--- src/rtl/bcd_timekeeper_if.sv ---
// Control, load and display signals between the tick/set logic and the BCD time-of-day register.
interface bcd_timekeeper_if;
    logic        en;
    logic        military_time;
    logic        set_hours;
    logic        set_minutes;
    logic        load;
    logic [23:0] load_time;
    logic [2:0]  load_day;
    logic        load_err;
    logic        rollover;
    logic        pm;
    logic [3:0]  hours_msd;
    logic [3:0]  hours_lsd;
    logic [3:0]  minutes_msd;
    logic [3:0]  minutes_lsd;
    logic [3:0]  seconds_msd;
    logic [3:0]  seconds_lsd;
    logic [2:0]  day;

    modport master (
        output en, military_time, set_hours, set_minutes, load, load_time, load_day,
        input  load_err, rollover, pm, hours_msd, hours_lsd, minutes_msd, minutes_lsd,
               seconds_msd, seconds_lsd, day
    );

    modport slave (
        input  en, military_time, set_hours, set_minutes, load, load_time, load_day,
        output load_err, rollover, pm, hours_msd, hours_lsd, minutes_msd, minutes_lsd,
               seconds_msd, seconds_lsd, day
    );
endinterface

--- src/rtl/bcd_timekeeper.sv ---
// 24 h BCD time-of-day register with tick prescaler, checked parallel load, day counter, 12/24 h display.
// Latency: every update visible right after the performing clock edge; display mapping is combinational.
// No backpressure: strobes act in the cycle they are seen; lower-priority actions that cycle are dropped.
module bcd_timekeeper #(
    parameter int TICK_DIV = 1,
    parameter int HAS_DAYS = 1,
    parameter int NUM_DAYS = 7
) (
    input  logic             clk,
    input  logic             rst_n,
    bcd_timekeeper_if.slave  tk
);
    localparam int              PW        = (TICK_DIV > 1) ? $clog2(TICK_DIV) : 1;
    localparam logic [PW-1:0]   PRESC_MAX = PW'(TICK_DIV - 1);
    localparam logic [2:0]      DAY_MAX   = 3'(NUM_DAYS - 1);

    logic [7:0]    hh_q, hh_d, mm_q, mm_d, ss_q, ss_d;
    logic [PW-1:0] presc_q, presc_d;
    logic [2:0]    day_q, day_d;
    logic          load_err_q, load_err_d;
    logic          rollover_q, rollover_d;

    function automatic logic [7:0] inc_mod60(input logic [7:0] v);
        logic [7:0] r;
        if (v[3:0] == 4'd9) r = (v[7:4] == 4'd5) ? 8'h00 : {v[7:4] + 4'd1, 4'd0};
        else                r = {v[7:4], v[3:0] + 4'd1};
        return r;
    endfunction

    function automatic logic [7:0] inc_mod24(input logic [7:0] v);
        logic [7:0] r;
        if (v == 8'h23)          r = 8'h00;
        else if (v[3:0] == 4'd9) r = {v[7:4] + 4'd1, 4'd0};
        else                     r = {v[7:4], v[3:0] + 4'd1};
        return r;
    endfunction

    logic [3:0] ld_hm, ld_hl, ld_mm, ld_ml, ld_sm, ld_sl;
    logic       load_ok;
    assign {ld_hm, ld_hl, ld_mm, ld_ml, ld_sm, ld_sl} = tk.load_time;
    assign load_ok = (ld_hl <= 4'd9) && (ld_ml <= 4'd9) && (ld_sl <= 4'd9)
                  && (ld_mm <= 4'd5) && (ld_sm <= 4'd5)
                  && ((ld_hm < 4'd2) || ((ld_hm == 4'd2) && (ld_hl <= 4'd3)))
                  && ((HAS_DAYS == 0) || ({1'b0, tk.load_day} < 4'(NUM_DAYS)));

    always_comb begin
        hh_d       = hh_q;
        mm_d       = mm_q;
        ss_d       = ss_q;
        presc_d    = presc_q;
        day_d      = day_q;
        load_err_d = 1'b0;
        rollover_d = 1'b0;
        if (tk.load) begin
            if (load_ok) begin
                hh_d    = tk.load_time[23:16];
                mm_d    = tk.load_time[15:8];
                ss_d    = tk.load_time[7:0];
                presc_d = '0;
                day_d   = (HAS_DAYS != 0) ? tk.load_day : 3'd0;
            end else begin
                load_err_d = 1'b1;
            end
        end else if (tk.set_hours || tk.set_minutes) begin
            // Manual sets never carry into the next field
            if (tk.set_minutes) begin
                mm_d    = inc_mod60(mm_q);
                ss_d    = 8'h00;
                presc_d = '0;
            end
            if (tk.set_hours) hh_d = inc_mod24(hh_q);
        end else if (tk.en) begin
            if (presc_q == PRESC_MAX) begin
                presc_d = '0;
                ss_d    = inc_mod60(ss_q);
                if (ss_q == 8'h59) begin
                    mm_d = inc_mod60(mm_q);
                    if (mm_q == 8'h59) begin
                        hh_d = inc_mod24(hh_q);
                        if (hh_q == 8'h23) begin
                            rollover_d = 1'b1;
                            if (HAS_DAYS != 0) day_d = (day_q == DAY_MAX) ? 3'd0 : day_q + 3'd1;
                        end
                    end
                end
            end else begin
                presc_d = presc_q + 1'b1;
            end
        end
    end

    always_ff @(posedge clk or negedge rst_n) begin
        if (!rst_n) begin
            hh_q       <= 8'h00;
            mm_q       <= 8'h00;
            ss_q       <= 8'h00;
            day_q      <= 3'd0;
            load_err_q <= 1'b0;
            rollover_q <= 1'b0;
        end else begin
            hh_q       <= hh_d;
            mm_q       <= mm_d;
            ss_q       <= ss_d;
            day_q      <= day_d;
            load_err_q <= load_err_d;
            rollover_q <= rollover_d;
        end
    end

    // A divide-by-one tick needs no prescaler state; the constant zero always matches PRESC_MAX
    if (TICK_DIV > 1) begin : g_presc
        always_ff @(posedge clk or negedge rst_n) begin
            if (!rst_n) presc_q <= '0;
            else        presc_q <= presc_d;
        end
    end else begin : g_no_presc
        logic unused_presc;
        assign presc_q      = '0;
        assign unused_presc = ^presc_d;
    end

    logic [4:0] hr_bin, hr12;
    logic       pm_c;
    logic [3:0] disp_msd, disp_lsd;
    assign hr_bin = 5'(hh_q[7:4]) * 5'd10 + 5'(hh_q[3:0]);

    always_comb begin
        hr12     = hr_bin;
        pm_c     = 1'b0;
        disp_msd = hh_q[7:4];
        disp_lsd = hh_q[3:0];
        if (!tk.military_time) begin
            if (hr_bin == 5'd0) begin
                hr12 = 5'd12;
            end else if (hr_bin >= 5'd12) begin
                pm_c = 1'b1;
                if (hr_bin > 5'd12) hr12 = hr_bin - 5'd12;
            end
            if (hr12 >= 5'd10) begin
                disp_msd = 4'd1;
                disp_lsd = 4'(hr12 - 5'd10);
            end else begin
                disp_msd = 4'd0;
                disp_lsd = 4'(hr12);
            end
        end
    end

    assign tk.hours_msd   = disp_msd;
    assign tk.hours_lsd   = disp_lsd;
    assign tk.pm          = pm_c;
    assign tk.minutes_msd = mm_q[7:4];
    assign tk.minutes_lsd = mm_q[3:0];
    assign tk.seconds_msd = ss_q[7:4];
    assign tk.seconds_lsd = ss_q[3:0];
    assign tk.day         = day_q;
    assign tk.load_err    = load_err_q;
    assign tk.rollover    = rollover_q;
endmodule

--- src/flat_wrapper.sv ---
// flat-port wrapper written by rule: the top's interface ports become plain ports
module bcd_timekeeper_flat 
#(
    parameter int TICK_DIV = 1,
    parameter int HAS_DAYS = 1,
    parameter int NUM_DAYS = 7
)
  (clk, rst_n, tk_en, tk_military_time, tk_set_hours, tk_set_minutes, tk_load, tk_load_time, tk_load_day, tk_load_err, tk_rollover, tk_pm, tk_hours_msd, tk_hours_lsd, tk_minutes_msd, tk_minutes_lsd, tk_seconds_msd, tk_seconds_lsd, tk_day);
  bcd_timekeeper_if tk_i ();
  input  logic clk;
  input  logic rst_n;
  input wire logic [$bits(tk_i.en)-1:0] tk_en;
  input wire logic [$bits(tk_i.military_time)-1:0] tk_military_time;
  input wire logic [$bits(tk_i.set_hours)-1:0] tk_set_hours;
  input wire logic [$bits(tk_i.set_minutes)-1:0] tk_set_minutes;
  input wire logic [$bits(tk_i.load)-1:0] tk_load;
  input wire logic [$bits(tk_i.load_time)-1:0] tk_load_time;
  input wire logic [$bits(tk_i.load_day)-1:0] tk_load_day;
  output wire logic [$bits(tk_i.load_err)-1:0] tk_load_err;
  output wire logic [$bits(tk_i.rollover)-1:0] tk_rollover;
  output wire logic [$bits(tk_i.pm)-1:0] tk_pm;
  output wire logic [$bits(tk_i.hours_msd)-1:0] tk_hours_msd;
  output wire logic [$bits(tk_i.hours_lsd)-1:0] tk_hours_lsd;
  output wire logic [$bits(tk_i.minutes_msd)-1:0] tk_minutes_msd;
  output wire logic [$bits(tk_i.minutes_lsd)-1:0] tk_minutes_lsd;
  output wire logic [$bits(tk_i.seconds_msd)-1:0] tk_seconds_msd;
  output wire logic [$bits(tk_i.seconds_lsd)-1:0] tk_seconds_lsd;
  output wire logic [$bits(tk_i.day)-1:0] tk_day;
  assign tk_i.en = tk_en;
  assign tk_i.military_time = tk_military_time;
  assign tk_i.set_hours = tk_set_hours;
  assign tk_i.set_minutes = tk_set_minutes;
  assign tk_i.load = tk_load;
  assign tk_i.load_time = tk_load_time;
  assign tk_i.load_day = tk_load_day;
  assign tk_load_err = tk_i.load_err;
  assign tk_rollover = tk_i.rollover;
  assign tk_pm = tk_i.pm;
  assign tk_hours_msd = tk_i.hours_msd;
  assign tk_hours_lsd = tk_i.hours_lsd;
  assign tk_minutes_msd = tk_i.minutes_msd;
  assign tk_minutes_lsd = tk_i.minutes_lsd;
  assign tk_seconds_msd = tk_i.seconds_msd;
  assign tk_seconds_lsd = tk_i.seconds_lsd;
  assign tk_day = tk_i.day;
  bcd_timekeeper #(.TICK_DIV(TICK_DIV), .HAS_DAYS(HAS_DAYS), .NUM_DAYS(NUM_DAYS)) u_core (.clk(clk), .rst_n(rst_n), .tk(tk_i));
endmodule
--- config.mk ---
export PLATFORM = asap7
export DESIGN_NAME = bcd_timekeeper_flat
export DESIGN_NICKNAME = d
export VERILOG_FILES = /design/src/rtl/bcd_timekeeper_if.sv /design/src/rtl/bcd_timekeeper.sv /design/src/flat_wrapper.sv
export SDC_FILE = /design/constraint.sdc
export NUM_CORES = 1
export LEC_CHECK = 0
export BUFFER_PORTS_ARGS = -buffer_cell BUFx2_ASAP7_75t_R
export CAP_MARGIN = 20
export CORE_MARGIN = 1
export CORE_UTILIZATION = 45
export CORNER = TC
export CTS_CLUSTER_DIAMETER = 25
export DETAILED_ROUTE_END_ITERATION = 7
export PLACE_DENSITY = 0.76
export SYNTH_ARGS = -nofsm -noshare
export SYNTH_HDL_FRONTEND = slang
export SYNTH_SLANG_ARGS = --single-unit
--- constraint.sdc ---
# times in ps, capacitances in fF
create_clock -name clk -period 505 [get_ports clk]
set_input_delay 101 -clock clk [delete_from_list [all_inputs] [get_ports clk]]
set_output_delay 101 -clock clk [all_outputs]
set_load 2 [all_outputs]
Word-level counts from Yosys, hierarchy flattened:

Index checks and enable logic that the tools add are counted.

* output and inout port bits: 30
* input port bits: 34
* flip-flop bits (word level): 29

* order comparisons: 11
* add/subtract/negate cells: 10
* multipliers: 1
* equality and inequality tests: 14
* reduce and logical (&&, ||, !) cells: 23
* mux-type cells: 51

Operators by type and width (number)
* 8-bit two-way mux: 24
* 4-bit by 1-bit adder with 4-bit output, second input constant: 6
* 3-bit two-way mux: 8
* 5-bit two-way mux: 4
* 8-bit by 7-bit == test with 1-bit output, second input constant: 2
* 4-bit == test, second input constant: 3
* 4-bit <= comparator, second input constant: 3
* 1-bit two-way mux: 12
* 4-bit two-way mux: 3
* 3-bit nonzero test: 4
* 5-bit by 4-bit >= comparator with 1-bit output, second input constant: 2
* 4-bit by 3-bit == test with 1-bit output, second input constant: 2
* 8-bit by 6-bit == test with 1-bit output, second input constant: 1
* 4-bit by 3-bit <= comparator with 1-bit output, second input constant: 2
* 4-bit AND reduction: 2
* 2-bit nonzero test: 4
* 1-bit logical AND: 7
* 3-bit != test, second input constant: 2
* 6-bit AND reduction: 1
* 5-bit by 4-bit adder with 5-bit output: 1
* 5-bit by 4-bit > comparator with 1-bit output, second input constant: 1
* 5-bit zero test: 1
* 5-bit AND reduction: 1
* 5-bit by 4-bit subtractor with 5-bit output, second input constant: 1
* other kinds (12): 13

Logic depth before layout (Yosys ltp):

Gate-level depths: netlist (run 1).

* depth in word-level cells: 10
* gate-level depth with buffers: 10

Worst setup path before layout (run 1):

OpenSTA, ideal clock, no wires.

* kind: register to output
* start point: register u_core.hh_q[4]
* end point: output tk_hours_msd[0]
* setup slack: 3.6 ps
* required time: 404.0 ps
* stages on the path, launching flop included: 10
* data arrival time: 400.4 ps
* path through: DFFASRHQNx1 BUFx2 NOR2x1 FAx1 INVx1 NOR2x1 OR3x1 AO22x1 AO21x1 OA21x2

* cells in the longest elaborated chain, start to end: 10

Ends and longest elaborated chain
* start, declared: line bcd_timekeeper.sv:17 `logic [7:0] hh_q, hh_d, mm_q, mm_d, ss_q, ss_d;`
* start signal, assigned: line bcd_timekeeper.sv:101 `hh_q <= hh_d;`
* 4-bit by 3-bit multiplier with 4-bit output: line bcd_timekeeper.sv:125 `assign hr_bin = 5'(hh_q[7:4]) * 5'd10 + 5'(hh_q[3:0]);`
* 5-bit by 4-bit adder with 5-bit output: line bcd_timekeeper.sv:125
* 5-bit by 4-bit subtractor with 5-bit output or 5-bit by 4-bit > comparator with 1-bit output (tied branches): line bcd_timekeeper.sv:137 `if (hr_bin > 5'd12) hr12 = hr_bin - 5'd12;`
* 5-bit two-way mux: line bcd_timekeeper.sv:137
* 5-bit two-way mux: line bcd_timekeeper.sv:135 `end else if (hr_bin >= 5'd12) begin`
* 5-bit two-way mux: line bcd_timekeeper.sv:133 `if (hr_bin == 5'd0) begin`
* 5-bit two-way mux: line bcd_timekeeper.sv:132 `if (!tk.military_time) begin`
* 5-bit by 4-bit >= comparator with 1-bit output: line bcd_timekeeper.sv:139 `if (hr12 >= 5'd10) begin`
* 1-bit two-way mux: line bcd_timekeeper.sv:139
* 4-bit two-way mux *: line bcd_timekeeper.sv:132
* end, declared: line flat_wrapper.sv:22 `output wire logic [$bits(tk_i.hours_msd)-1:0] tk_hours_msd;`

Mark *: on every way between the ends. The rest lies on a longest branch, timed or not. The select of a mux whose other input is x is not followed.

Worst setup path in the final report (run 1):

* start point: register u_core.hh_q[4]
* end point: output tk_hours_lsd[2]

* cells in the longest elaborated chain, start to end: 10

Ends and longest elaborated chain
* 4-bit by 3-bit multiplier with 4-bit output *: line bcd_timekeeper.sv:125
* 5-bit by 4-bit adder with 5-bit output *: line bcd_timekeeper.sv:125
* 5-bit by 4-bit subtractor with 5-bit output or 5-bit by 4-bit > comparator with 1-bit output (tied branches): line bcd_timekeeper.sv:137
* 5-bit two-way mux: line bcd_timekeeper.sv:137
* 5-bit two-way mux: line bcd_timekeeper.sv:135
* 5-bit two-way mux *: line bcd_timekeeper.sv:133
* 5-bit two-way mux *: line bcd_timekeeper.sv:132
* 4-bit subtractor or 5-bit by 4-bit >= comparator with 1-bit output (tied branches): line bcd_timekeeper.sv:141, bcd_timekeeper.sv:139
* 4-bit two-way mux *: line bcd_timekeeper.sv:139
* 4-bit two-way mux *: line bcd_timekeeper.sv:132
* end, declared: line flat_wrapper.sv:23 `output wire logic [$bits(tk_i.hours_lsd)-1:0] tk_hours_lsd;`

Marked as above.

==> summary.md, run 1 <==
| Metric | Value |
|---|---|
| # IOs | 64 |
| Root Buffer | BUFx2 |
| M2 Wirelength | 250 um |
| Initial Util | 0.464 |
| Detailed-route via count | approximately 3100 |
| Worst Setup SP | u_core.hh_q[4]$_DFFE_PN0P_ |
| Core Region | 75.6 sq um |
| RSZ-0062 raised after global routing | true |
| Clock Sinks | 29 |
| CTS clk-pin slew, worst paths | 31 ps |
| Post-synthesis compound-gate area fraction | 0.329 |
| Worst setup EP type | output pin |
| Mapped Cells | between 200 and 300 |
| Switching share of power | 0.410 |
| Largest family of logic cells by synthesized area | compound AO/OA/AOI/OAI gates |
| PnR worst setup slack | 7.29 ps |
| Seq/Total Area, Yosys | 0.314 |
| Clock power frac | 0.153 |
| Max-Cap Viols | 0 |
| M4 routed WL | 101 um |
| M3 Routed Length | between 400 and 500 um |
| Status | finished, final reports clean |
| Final WL | roughly 800 um |
| Post-DP HPWL | 632 um |
| DRC | 0 |
| DP Worst Slack | ~48 ps |
| Most frequent CP cell | BUFx3 |
| PwrDens | roughly 8300 nW/um^2 |
| WP data required | just over 400 ps |
| Final Setup Violations | 0 |
| DRT Pass-1 Iters | 4 |
| Leakage | just under 30 nW |
| Max H-tree Level | 2 |
| Cell Rows | 32 |
| Reg2Reg Launch Point | u_core.ss_q[2]$_DFFE_PN0P_ |
| Fin nets | 411 |
| Final Hold Fails | 0 |
| Achievable frequency | 2.01 GHz |
| Die X | approximately 11 um |
| Internal power | roughly 0.22 mW |
| CP max stage cell | DFFASRHQNx1 |
| Placed insts | approximately 430 |
| Register share of total power | 0.252 |
| Period utilization | 0.986 |
| CTS buffer count | 5 |
| CP max stage delay | approximately 67 ps |
| Max Clock Skew | about 5.4 ps |
| Worst skew pair latency | about 50 ps |
| I/O Buffers | 63 |
| Detail Route Antenna Nets | 0 |
| Psw | about 0.15 mW |
| Total grt overflow | 0 |
| CTS Hold Bufs | 0 |
| HP Class | primary input to async pin |
| Wirelength per Cell | 1.81 um |
| Distinct cells, synth | 36 |
| Min Clock Period, post-route | between 400 and 500 ps |
| Crit path cell chain | BUFx3 -> XNOR2x2 -> FAx1 -> XOR2x2 -> AND3x4 -> OR2x2 -> OR3x1 -> OA211x2 -> AOI21x1 -> BUFx3 |
| Seq cells post-synth | 29 |
| Layout cell share with drive strength beyond 1 | 0.370 |
| Post-synth top flop | DFFASRHQNx1 |
| First-pass GRT wire length | between 1 and 1.5 mm |
| Die Area | approximately 120 sq um |
| Yosys warnings | 1 |
| Combinational Power Share | 0.594 |
| Die height | around 11 um |
| Slew Viols, Final | 0 |
| Least-Margin Pin Slew | roughly 170 ps |
| XOR/XNOR Fraction of Synth Area | 0.0320 |
| Worst slew margin | 0.471 |
| Vias per cell | 6.98 |
| Ys async rst share | 1.00 |
| Critical path type | flip-flop to output pin |
| Startpoint types | flip-flop |
| Simple-Gate Fraction of Synth Area | 0.229 |
| Buffers from clock root to sink, at most | 2 |
| ANT cells | 0 |
| Post-Syn Area | 35.1 sq um |
| CTS tree | built |
| Gr usage total | 0.0847 |
| Maximum vdd ir drop | between 0.0015 and 0.002 V |
| Largest net degree at the start of global routing | 30 |
| Avg Cell Area, Syn | ~0.13 sq um |
| Adder-cell share of the synthesized area | 0.0116 |
| Crit Path Max Fanout | 4 |
| DR iter-0 viols | between 70 and 80 |
| Reg-to-reg setup timing slack | 137 ps |
| Vias in the first global route | 2855 |
| Critical path arrival | ~400 ps |
| Final cell count without fillers | 440 |
| GP Congestion | 0.544 |
| Area Growth Syn to Fin | 24.6% |
## logic make-up (layout without fill, tap and decap cells)
group | after synthesis | count (layout)
other | 1 | 29
adders and majority gates | 2 | 2
DFF | 29 | 29
and+or+nand+nor | 88 | 88
AOI/OAI and AO/OA | 99 | 99
xor gates and xnor gates | 7 | 7
buffers and inverters | 52 | 122
## synthesized netlist by cell type, types with 2 or more instances
master	count	area [sq um]
AND2x2	11	0.962
AND3x1	7	0.612
AND4x1	6	0.612
AO21x1	24	2.10
AO221x1	5	0.729
AO22x1	12	1.57
AO22x2	2	0.292
AO32x1	13	1.52
AOI211x1	2	0.350
AOI21x1	10	1.17
AOI22x1	2	0.292
BUFx2	10	0.729
DFFASRHQNx1	29	11.0
FAx1	2	0.408
INVx1	38	1.66
NAND2x1	13	1.14
NOR2x1	14	1.22
OA211x2	5	0.583
OA21x2	15	1.53
OA31x2	2	0.437
OAI21x1	4	0.467
OAI22x1	2	0.292
OR2x2	10	0.875
OR3x1	17	1.49
OR4x1	7	0.714
XNOR2x2	5	0.802
XOR2x2	2	0.321
## power by group through the flow
stage / Combinational (mW) / Clock, mW / Sequential, mW
2_1_floorplan: 0.160 / 0 / 0.0909
3_3_place_gp: 0.202 / 0 / 0.0939
3_5_place_dp: 0.203 / 0 / 0.0942
4_1_cts: 0.208 / 0.0556 / 0.0923
5_1_grt: 0.226 / 0.0578 / 0.0935
6_report: 0.217 / 0.0559 / 0.0920
## per-stage QoR
step / utilization / TNS (ps) / total power, mW / hold WS, ps / area, sq um
after floorplan: - / 0 / 0.250 / 64.6 / 36.3
final: 0.578 / 0 / 0.365 / 63.1 / 43.7
after global placement: 0.557 / 0 / 0.296 / 67.4 / 42.1
after detailed placement: 0.557 / 0 / 0.297 / 68.2 / 42.1
after CTS: 0.573 / 0 / 0.356 / 66.6 / 43.3
after global routing: 0.578 / -9.67 / 0.378 / 66.0 / 43.7
## critical path: cells and delay by family (launching register included)
family / cells / cell delay (ps)
adders and majority gates: 1 / 26
xor gates and xnor gates: 2 / 74
and+or+nand+nor: 3 / 82
DFF: 1 / 67
buffers and inverters: 2 / 45
AOI/OAI and AO/OA: 2 / 51
## per-layer routing
metal / part of all wire / track usage / vias to the layer above
M6: 0 / 0 / 0
M7: 0 / 0 / -
M5: 0.048 / 0.0272 / 0
M4: 0.13 / 0.0319 / 45
M3: 0.51 / 0.176 / 251
M2: 0.31 / 0.177 / 1614
M1: - / - / 1162
## flip-flops by register name, indices dropped and copies added (netlist names)
register,count
u_core.tk.load_err,1
u_core.mm_q,8
u_core.tk.rollover,1
u_core.ss_q,8
u_core.tk.day,3
u_core.hh_q,8
## placed cells by master, fill, tap and decap left out, types with 10 or more instances in the layout
| cell type | n |
|---|---|
| DFFASRHQNx1 | 29 |
| BUFx2 | 65 |
| AO22x1 | 11 |
| TIEHIx1 | 29 |
| NAND2x1 | 13 |
| INVx1 | 37 |
| OR3x1 | 17 |
| OA21x2 | 15 |
| BUFx3 | 15 |
| NOR2x1 | 14 |
| AO32x1 | 13 |
| AO21x1 | 24 |
| AND2x2 | 11 |
| OR2x2 | 10 |
| AOI21x1 | 10 |
## path summary, 6_finish.rpt
| path | end | cells past startpoint |
|---|---|---|
| min in group clk | u_core.mm_q[2]$_DFFE_PN0P_ | 1 |
| setup / recovery | tk_hours_lsd[2] | 10 |
| hold reg to reg | u_core.mm_q[2]$_DFFE_PN0P_ | 1 |
| max in group asynchronous | u_core.tk.day[2]$_DFFE_PN0P_ | 1 |
| setup reg to reg | u_core.hh_q[6]$_DFFE_PN0P_ | 6 |
| hold / removal | u_core.mm_q[3]$_DFFE_PN0P_ | 1 |
## repair_timing
item,in CTS,in global routing
endpoints found under the setup margin,2,3
setup buffers,1,4
cloned,0,0
pin swaps,4,9
resized for setup,4,3
## final cells by class
type / count / area (sq um)
clock buffer: 8 / 0.919
fill: 434 / 31.9
inverter: 39 / 1.74
multi-input combinational: 196 / 21.2
sequential: 29 / 11.0
tap: 64 / 1.87
tie: 29 / 1.27
timing repair buffer: 75 / 5.69
No activity file was read; power rests on OpenSTA's default activity.
==> run 2, diff against run 1 <==
ABC_AREA = 1   (was not set)
PLACE_DENSITY = 0.75   (was 0.76)
==> summary.md, run 2 <==
| Metric | Value |
|---|---|
| Synth cell count leaders | NOR2x1 (46), INVx1 (41), NAND2x1 (33) (was INVx1 (38), DFFASRHQNx1 (29), AO21x1 (24)) |
| Mapped Cells | 340 (was 278) |
| Most frequent cells in the layout | BUFx2 (64), NOR2x1 (44), INVx1 (39), NAND2x1 (33) (was BUFx2 (65), INVx1 (37), DFFASRHQNx1 (29), TIEHIx1 (29), AO21x1 (24)) |
| Worst slew margin | 0.549 (was 0.471) |
| Final Setup Violations | 4 (was 0) |
| Largest family of logic cells by synthesized area | simple AND/OR/NAND/NOR gates (was compound AO/OA/AOI/OAI gates) |
| Top post-synthesis cells by area | DFFASRHQNx1 (27%), NOR2x1 (9.9%), NAND2x1 (7.1%), AOI21x1 (6.6%), XOR2x2 (5.5%) (was DFFASRHQNx1 (31%), AO21x1 (6.0%), INVx1 (4.7%), AO22x1 (4.5%), OA21x2 (4.4%)) |
| Total grt overflow | 0 (unchanged) |
| CTS buffer count | 5 (unchanged) |
| PwrDens | 8850 nW/um^2 (was 8350 nW/um^2) |
| Detailed-route via count | 3243 (was 3072) |
| Crit Path Max Fanout | 4 (unchanged) |
| DR iter-0 viols | 49 (was 73) |
| Yosys warnings | 1 (unchanged) |
| Fin nets | 476 (was 411) |
| Post-Syn Area | 40.8 sq um (was 35.1 sq um) |
| Buffers from clock root to sink, at most | 2 (unchanged) |
| Root Buffer | BUFx2 (unchanged) |
| XOR/XNOR Fraction of Synth Area | 0.0669 (was 0.0320) |
| Simple-Gate Fraction of Synth Area | 0.304 (was 0.229) |
| Period utilization | 1.03 (was 0.986) |
| # IOs | 64 (unchanged) |
| Layout cell share with drive strength beyond 1 | 0.333 (was 0.370) |
| Area Growth Syn to Fin | 22.5% (was 24.6%) |
| GP Congestion | 0.551 (was 0.544) |
| HP Class | primary input to async pin (unchanged) |
| Post-synthesis compound-gate area fraction | 0.262 (was 0.329) |
| DRT Pass-1 Iters | 3 (was 4) |
| Worst skew pair latency | 52 ps (was 51 ps) |
| Max-Cap Viols | 0 (unchanged) |
| Status | finished with violations (was finished, final reports clean) |
| Vias per cell | 6.37 (was 6.98) |
| Wirelength per Cell | 1.65 um (was 1.81 um) |
| Avg Cell Area, Syn | 0.120 sq um (was 0.126 sq um) |
| Gr usage total | 0.0793 (was 0.0847) |
| Die height | 11.5 um (was 10.8 um) |
| PnR worst setup slack | -13.0 ps (was 7.29 ps) |
| Commonest non-fill, non-tap cell in the layout | BUFx2 (unchanged) |
| Max Clock Skew | 5.32 ps (was 5.38 ps) |
| DP Worst Slack | 12.6 ps (was 47.7 ps) |
| Startpoint types | flip-flop (unchanged) |
| Min Clock Period, post-route | 518 ps (was 498 ps) |
| CTS clk-pin slew, worst paths | 32 ps (was 31 ps) |
| Final cell count without fillers | 509 (was 440) |
| Critical path type | flip-flop to output pin (unchanged) |
| Seq cells post-synth | 29 (unchanged) |
| Seq/Total Area, Yosys | 0.270 (was 0.314) |
| CP max stage cell | DFFASRHQNx1 (unchanged) |
| Die X | 11.5 um (was 10.8 um) |
| Regs by FF count | u_core.hh_q: 8 flops, u_core.mm_q: 8 flops, u_core.ss_q: 8 flops (unchanged) |
| Slew Viols, Final | 0 (unchanged) |
| Detail Route Antenna Nets | 0 (unchanged) |
| Cell Rows | 34 (was 32) |
| Distinct cells, synth | 34 (was 36) |
| Cell taking the most area after synthesis | DFFASRHQNx1 (unchanged) |
| Hold slack | 63.6 ps (was 63.1 ps) |
| Least-Margin Pin Slew | 144 ps (was 169 ps) |
| Largest net degree at the start of global routing | 34 (was 30) |
| Crit path cell chain | XOR2x2 -> INVx1 -> FAx1 -> BUFx3 -> NOR2x2 -> BUFx3 -> NOR2x2 -> INVx2 -> OAI21x1 -> AOI21x1 -> OAI21x1 -> AOI21x1 -> AOI21x1 -> BUFx3 (was BUFx3 -> XNOR2x2 -> FAx1 -> XOR2x2 -> AND3x4 -> OR2x2 -> OR3x1 -> OA211x2 -> AOI21x1 -> BUFx3) |
| Vias in the first global route | 3155 (was 2855) |
| Achievable frequency | 1.93 GHz (was 2.01 GHz) |
| Yosys top cell area share | 0.270 (was 0.314) |
| Final WL | 842 um (was 796 um) |
| Ys async rst share | 1.00 (unchanged) |
| Critical path arrival | 417 ps (was 397 ps) |
| Post-synth top flop | DFFASRHQNx1 (unchanged) |
| Adder-cell share of the synthesized area | 0.0100 (was 0.0116) |
| Final Hold Fails | 0 (unchanged) |
| Post-DP HPWL | 688 um (was 632 um) |
| Worst setup EP type | output pin (unchanged) |
| Leakage | 33.8 nW (was 29.6 nW) |
| Violated checks | negative setup slack |
| ANT cells | 0 (unchanged) |
| DRC | 0 (unchanged) |
| Initial Util | 0.470 (was 0.464) |
| Clock Sinks | 29 (unchanged) |
| CP max stage delay | 78 ps (was 67 ps) |
| Die Area | 133 sq um (was 117 sq um) |
| RSZ-0062 raised after global routing | true (unchanged) |
| WP data required | 404 ps (about the same) |
| Maximum vdd ir drop | 0.00356 V (was 0.00196 V) |
| Placed insts | 496 (was 427) |
| Core Region | 86.8 sq um (was 75.6 sq um) |
| I/O Buffers | 63 (unchanged) |
| CTS tree | built (unchanged) |
| First-pass GRT wire length | 1.41 mm (was 1.27 mm) |
| Max H-tree Level | 2 (unchanged) |
| Most common cell in the netlist | NOR2x1 (was INVx1) |
## run 2: cell count changes after synthesis, moves of 6 or more
cell | before | now
NOR2x1 | 14 | 46
NAND2x1 | 13 | 33
OAI21x1 | 4 | 18
AOI21x1 | 10 | 23
OR3x1 | 17 | 4
XOR2x2 | 2 | 14
INVx2 | 1 | 12
OA21x2 | 15 | 6
OR2x2 | 10 | 2
AO32x1 | 13 | 7
## run 2: power breakdown
group	leakage, nW	total [mW]	switching, mW	internal [mW]
combinational	27.7	0.300	0.170	0.131
sequential	5.01	0.0855	0.0150	0.0706
clock	1.13	0.0560	0.0245	0.0314
total	33.8	0.442	0.209	0.233
## run 2: final cells by class
cell class	count	area [sq um]
fill	508	36.8
multi-input combinational	245	26.4
sequential	29	11.0
timing repair buffer	76	5.79
inverter	54	2.60
tap	68	1.98
tie	29	1.27
clock buffer	8	0.919
## run 2: worst max-delay path, delay by kind of cell, from the launching register on
kind	cells	cell delay [ps]
adders and majority gates	1	52
buffers and inverters	5	98
DFF	1	78
and+or+nand+nor	2	26
xor gates and xnor gates	1	41
AOI/OAI and AO/OA	5	69
## run 2: path summary, 6_finish.rpt
path	startpoint	endpoint	slack [ps]	cells past startpoint
setup / recovery	u_core.hh_q[4]$_DFFE_PN0P_	tk_hours_lsd[1]	-13	14
hold / removal	rst_n	u_core.tk.day[0]$_DFFE_PN0P_	64	1
setup reg to reg	u_core.ss_q[0]$_DFFE_PN0P_	u_core.mm_q[7]$_DFFE_PN0P_	164	9
hold reg to reg	u_core.tk.day[1]$_DFFE_PN0P_	u_core.tk.day[1]$_DFFE_PN0P_	65	1
max in group asynchronous	rst_n	u_core.hh_q[6]$_DFFE_PN0P_	406	1
min in group clk	u_core.tk.day[1]$_DFFE_PN0P_	u_core.tk.day[1]$_DFFE_PN0P_	65	1
## run 2: kinds of logic after synthesis
| group | count (synthesis) |
|---|---|
| buf+inv | 65 |
| flops | 29 |
| simple gates | 130 |
| compound gates | 96 |
| other cells | 1 |
| fa+ha+maj | 2 |
| xor+xnor | 17 |
## run 2: layer usage
metal / vias up / global-route usage / routed length, um / share of wire
M1: 1286 / - / - / -
M2: 1754 / 0.180 / 313 / 0.37
M3: 166 / 0.156 / 412 / 0.49
M4: 37 / 0.0278 / 80 / 0.095
M5: 0 / 0.0232 / 34 / 0.040
M6: 0 / 0 / 0 / 0
M7: - / 0 / 0 / 0
## run 2: per-stage QoR
step | TNS [ps] | total power, mW | utilization | cell area, sq um
floorplan | 0 | 0.316 | - | 42.0
global route | -118 | 0.461 | 0.576 | 49.9
CTS | -74.7 | 0.442 | 0.575 | 49.9
detailed placement | 0 | 0.366 | 0.557 | 48.3
finish | -41.0 | 0.442 | 0.576 | 49.9
global placement | 0 | 0.361 | 0.557 | 48.3
## run 2: timing repair
item	4_1_cts	5_1_grt
setup endpoints to repair	4	4
hold buffers	0	0
setup buffers	5	0
resized for setup	8	1
pin swaps	9	6
==> run 3, diff against run 2 <==
PLACE_DENSITY = 0.73   (was 0.75)
clock period = 540 ps   (was 505 ps; I/O delays follow)
==> summary.md, run 3 (synthesis results as in run 2) <==
| Metric | Value |
|---|---|
| # IOs | 64 (unchanged) |
| Die Area | 133 sq um (unchanged) |
| CTS clk-pin slew, worst paths | 31 ps (was 32 ps) |
| Leakage | 34.4 nW (was 33.8 nW) |
| Hold_sp | u_core.tk.day[1]$_DFFE_PN0P_ |
| Reg2Reg Launch Point | u_core.ss_q[0]$_DFFE_PN0P_ (unchanged) |
| PwrDens | 8290 nW/um^2 (was 8850 nW/um^2) |
| DRC | 0 (unchanged) |
| Max-Cap Viols | 0 (unchanged) |
| GRT busiest layer | M2 (unchanged) |
| Grt M2 use | 0.180 (about the same) |
| ANT cells | 0 (unchanged) |
| Period utilization | 0.987 |
| Layout cell share with drive strength beyond 1 | 0.342 (was 0.333) |
| Startpoint types | flip-flop (unchanged) |
| Largest net degree at the start of global routing | 30 (was 34) |
| Commonest non-fill, non-tap cell in the layout | BUFx2 (unchanged) |
| GP Congestion | 0.554 (was 0.551) |
| Hold slack | 64.3 ps (was 63.6 ps) |
| DRT Pass-1 Iters | 2 (was 3) |
| Vias per cell | 6.39 (was 6.37) |
| Vias in the first global route | 3138 (was 3155) |
| HP Class | flip-flop to flip-flop (was primary input to async pin) |
| Critical path arrival | 425 ps (was 417 ps) |
| Core Region | 86.8 sq um (unchanged) |
| I/O Buffers | 63 (unchanged) |
| Initial Util | 0.470 (unchanged) |
| Post-DP HPWL | 685 um (was 688 um) |
| Worst skew pair latency | 52 ps (about the same) |
| Status | finished, final reports clean (was finished with violations) |
| Clock Sinks | 29 (unchanged) |
| Final Setup Violations | 0 (was 4) |
| Setup_tns | 0 ps (was -41.0 ps) |
| CTS buffer count | 5 (unchanged) |
| Most frequent cells in the layout | BUFx2 (65), NOR2x1 (44), INVx1 (39), NAND2x1 (33) (was BUFx2 (64), NOR2x1 (44), INVx1 (39), NAND2x1 (33)) |
| DP Worst Slack | 23.0 ps (was 12.6 ps) |
| M4 usage | 0.0314 (was 0.0278) |
| Worst Setup SP | u_core.hh_q[4]$_DFFE_PN0P_ (unchanged) |
| Worst slew margin | 0.556 (was 0.549) |
| RSZ-0062 raised after global routing | true (unchanged) |
| Detailed-route via count | 3293 (was 3243) |
| M3 Use GR | 0.156 (about the same) |
| DR iter-0 viols | 48 (was 49) |
| Final WL | 854 um (was 842 um) |
| Final Hold Fails | 0 (unchanged) |
| Maximum vdd ir drop | 0.00322 V (was 0.00356 V) |
| Area Growth Syn to Fin | 23.7% (was 22.5%) |
| Min Clock Period, post-route | about 530 ps |
| Die X | 11.5 um (unchanged) |
| Crit Path Max Fanout | 3 (was 4) |
| Critical path type | flip-flop to output pin (unchanged) |
| WP data required | 432 ps (was 404 ps) |
| Max Clock Skew | 5.43 ps (was 5.32 ps) |
| PnR worst setup slack | 6.90 ps (was -13.0 ps) |
| Regs by FF count | u_core.hh_q: 8 flops, u_core.mm_q: 8 flops, u_core.ss_q: 8 flops (unchanged) |
| Slew Viols, Final | 0 (unchanged) |
| Least-Margin Pin Slew | 142 ps (was 144 ps) |
| First-pass GRT wire length | 1.42 mm (was 1.41 mm) |
| Root Buffer | BUFx2 (unchanged) |
| Wirelength per Cell | 1.66 um (was 1.65 um) |
| Cell Rows | 34 (unchanged) |
| CTS tree | built (unchanged) |
| Total grt overflow | 0 (unchanged) |
| Die height | 11.5 um (unchanged) |
| Achievable frequency | 1.88 GHz |
| Fill cells | 517 (was 508) |
| Fin nets | 482 (was 476) |
| Detail Route Antenna Nets | 0 (unchanged) |
| Max H-tree Level | 2 (unchanged) |
| Buffers from clock root to sink, at most | 2 (unchanged) |
| Worst setup EP type | output pin (unchanged) |
| Gr usage total | 0.0798 (was 0.0793) |
run 3: cell count changes in the layout (fill, tap and decap cells not counted), sizes merged:
| cell | previous run | this run |
|---|---|---|
| BUF | 84 | 90 |
run 3: final timing paths:
kind / to / slack [ps] / cells past startpoint
min in group asynchronous: u_core.mm_q[3]$_DFFE_PN0P_ / 71 / 1
hold reg to reg: u_core.tk.day[1]$_DFFE_PN0P_ / 64 / 1
setup / recovery: tk_hours_lsd[1] / 7 / 15
setup reg to reg: u_core.mm_q[5]$_DFFE_PN0P_ / 197 / 9
max in group asynchronous: u_core.ss_q[3]$_DFFE_PN0P_ / 434 / 1
hold / removal: u_core.tk.day[1]$_DFFE_PN0P_ / 64 / 1
run 3: final cells by class:
type	count	area [sq um]	share of cell area
Tap cell	68	1.98	0.0393
Multi-Input combinational cell	245	26.4	0.523
Tie cell	29	1.27	0.0251
Sequential cell	29	11.0	0.218
Clock buffer	8	0.919	0.0182
Inverter	54	2.60	0.0514
Timing Repair Buffer	82	6.30	0.125
run 3: layer usage:
| metal | part of all wire | up-vias | routed length (um) |
|---|---|---|---|
| M1 | - | 1298 | - |
| M6 | 0 | 0 | 0 |
| M7 | 0 | - | 0 |
| M3 | 0.49 | 173 | 415 |
| M4 | 0.10 | 41 | 88 |
| M5 | 0.047 | 0 | 40 |
| M2 | 0.36 | 1781 | 309 |
run 3: report_power, final:
group | leakage, nW | internal, mW | switching [mW]
Clock | 1.13 | 0.0294 | 0.0234
Sequential | 5.01 | 0.0660 | 0.0139
Combinational | 28.2 | 0.126 | 0.159
run 3: stage by stage:
step                      instances   util  total power [mW]  area (sq um)
after floorplan                 368      -             0.295          42.0
after global placement          496  0.557             0.336          48.3
after detailed placement        496  0.557             0.339          48.3
after CTS                       511  0.575             0.406          49.9
after global routing            515  0.582             0.436          50.4
final                           515  0.582             0.418          50.4
run 3: worst max-delay path, cell delays in order, from the launching register on:
cell and delay [ps]:
DFFASRHQNx1 74, BUFx3 28, XOR2x2 34, INVx2 10, FAx1 48, BUFx3 30, NOR2x2 16, INVx2 12
OAI21x1 11, INVx1 14, OAI21x1 10, AOI21x1 19, OAI21x1 19, AOI21x1 13, AOI21x1 13, BUFx3 20
run 3: what timing repair did:
action,in CTS,in global routing
setup endpoints to repair,4,4
setup buffers,7,4
pin swaps,2,6
hold buffers,0,0
gates resized for setup,2,6
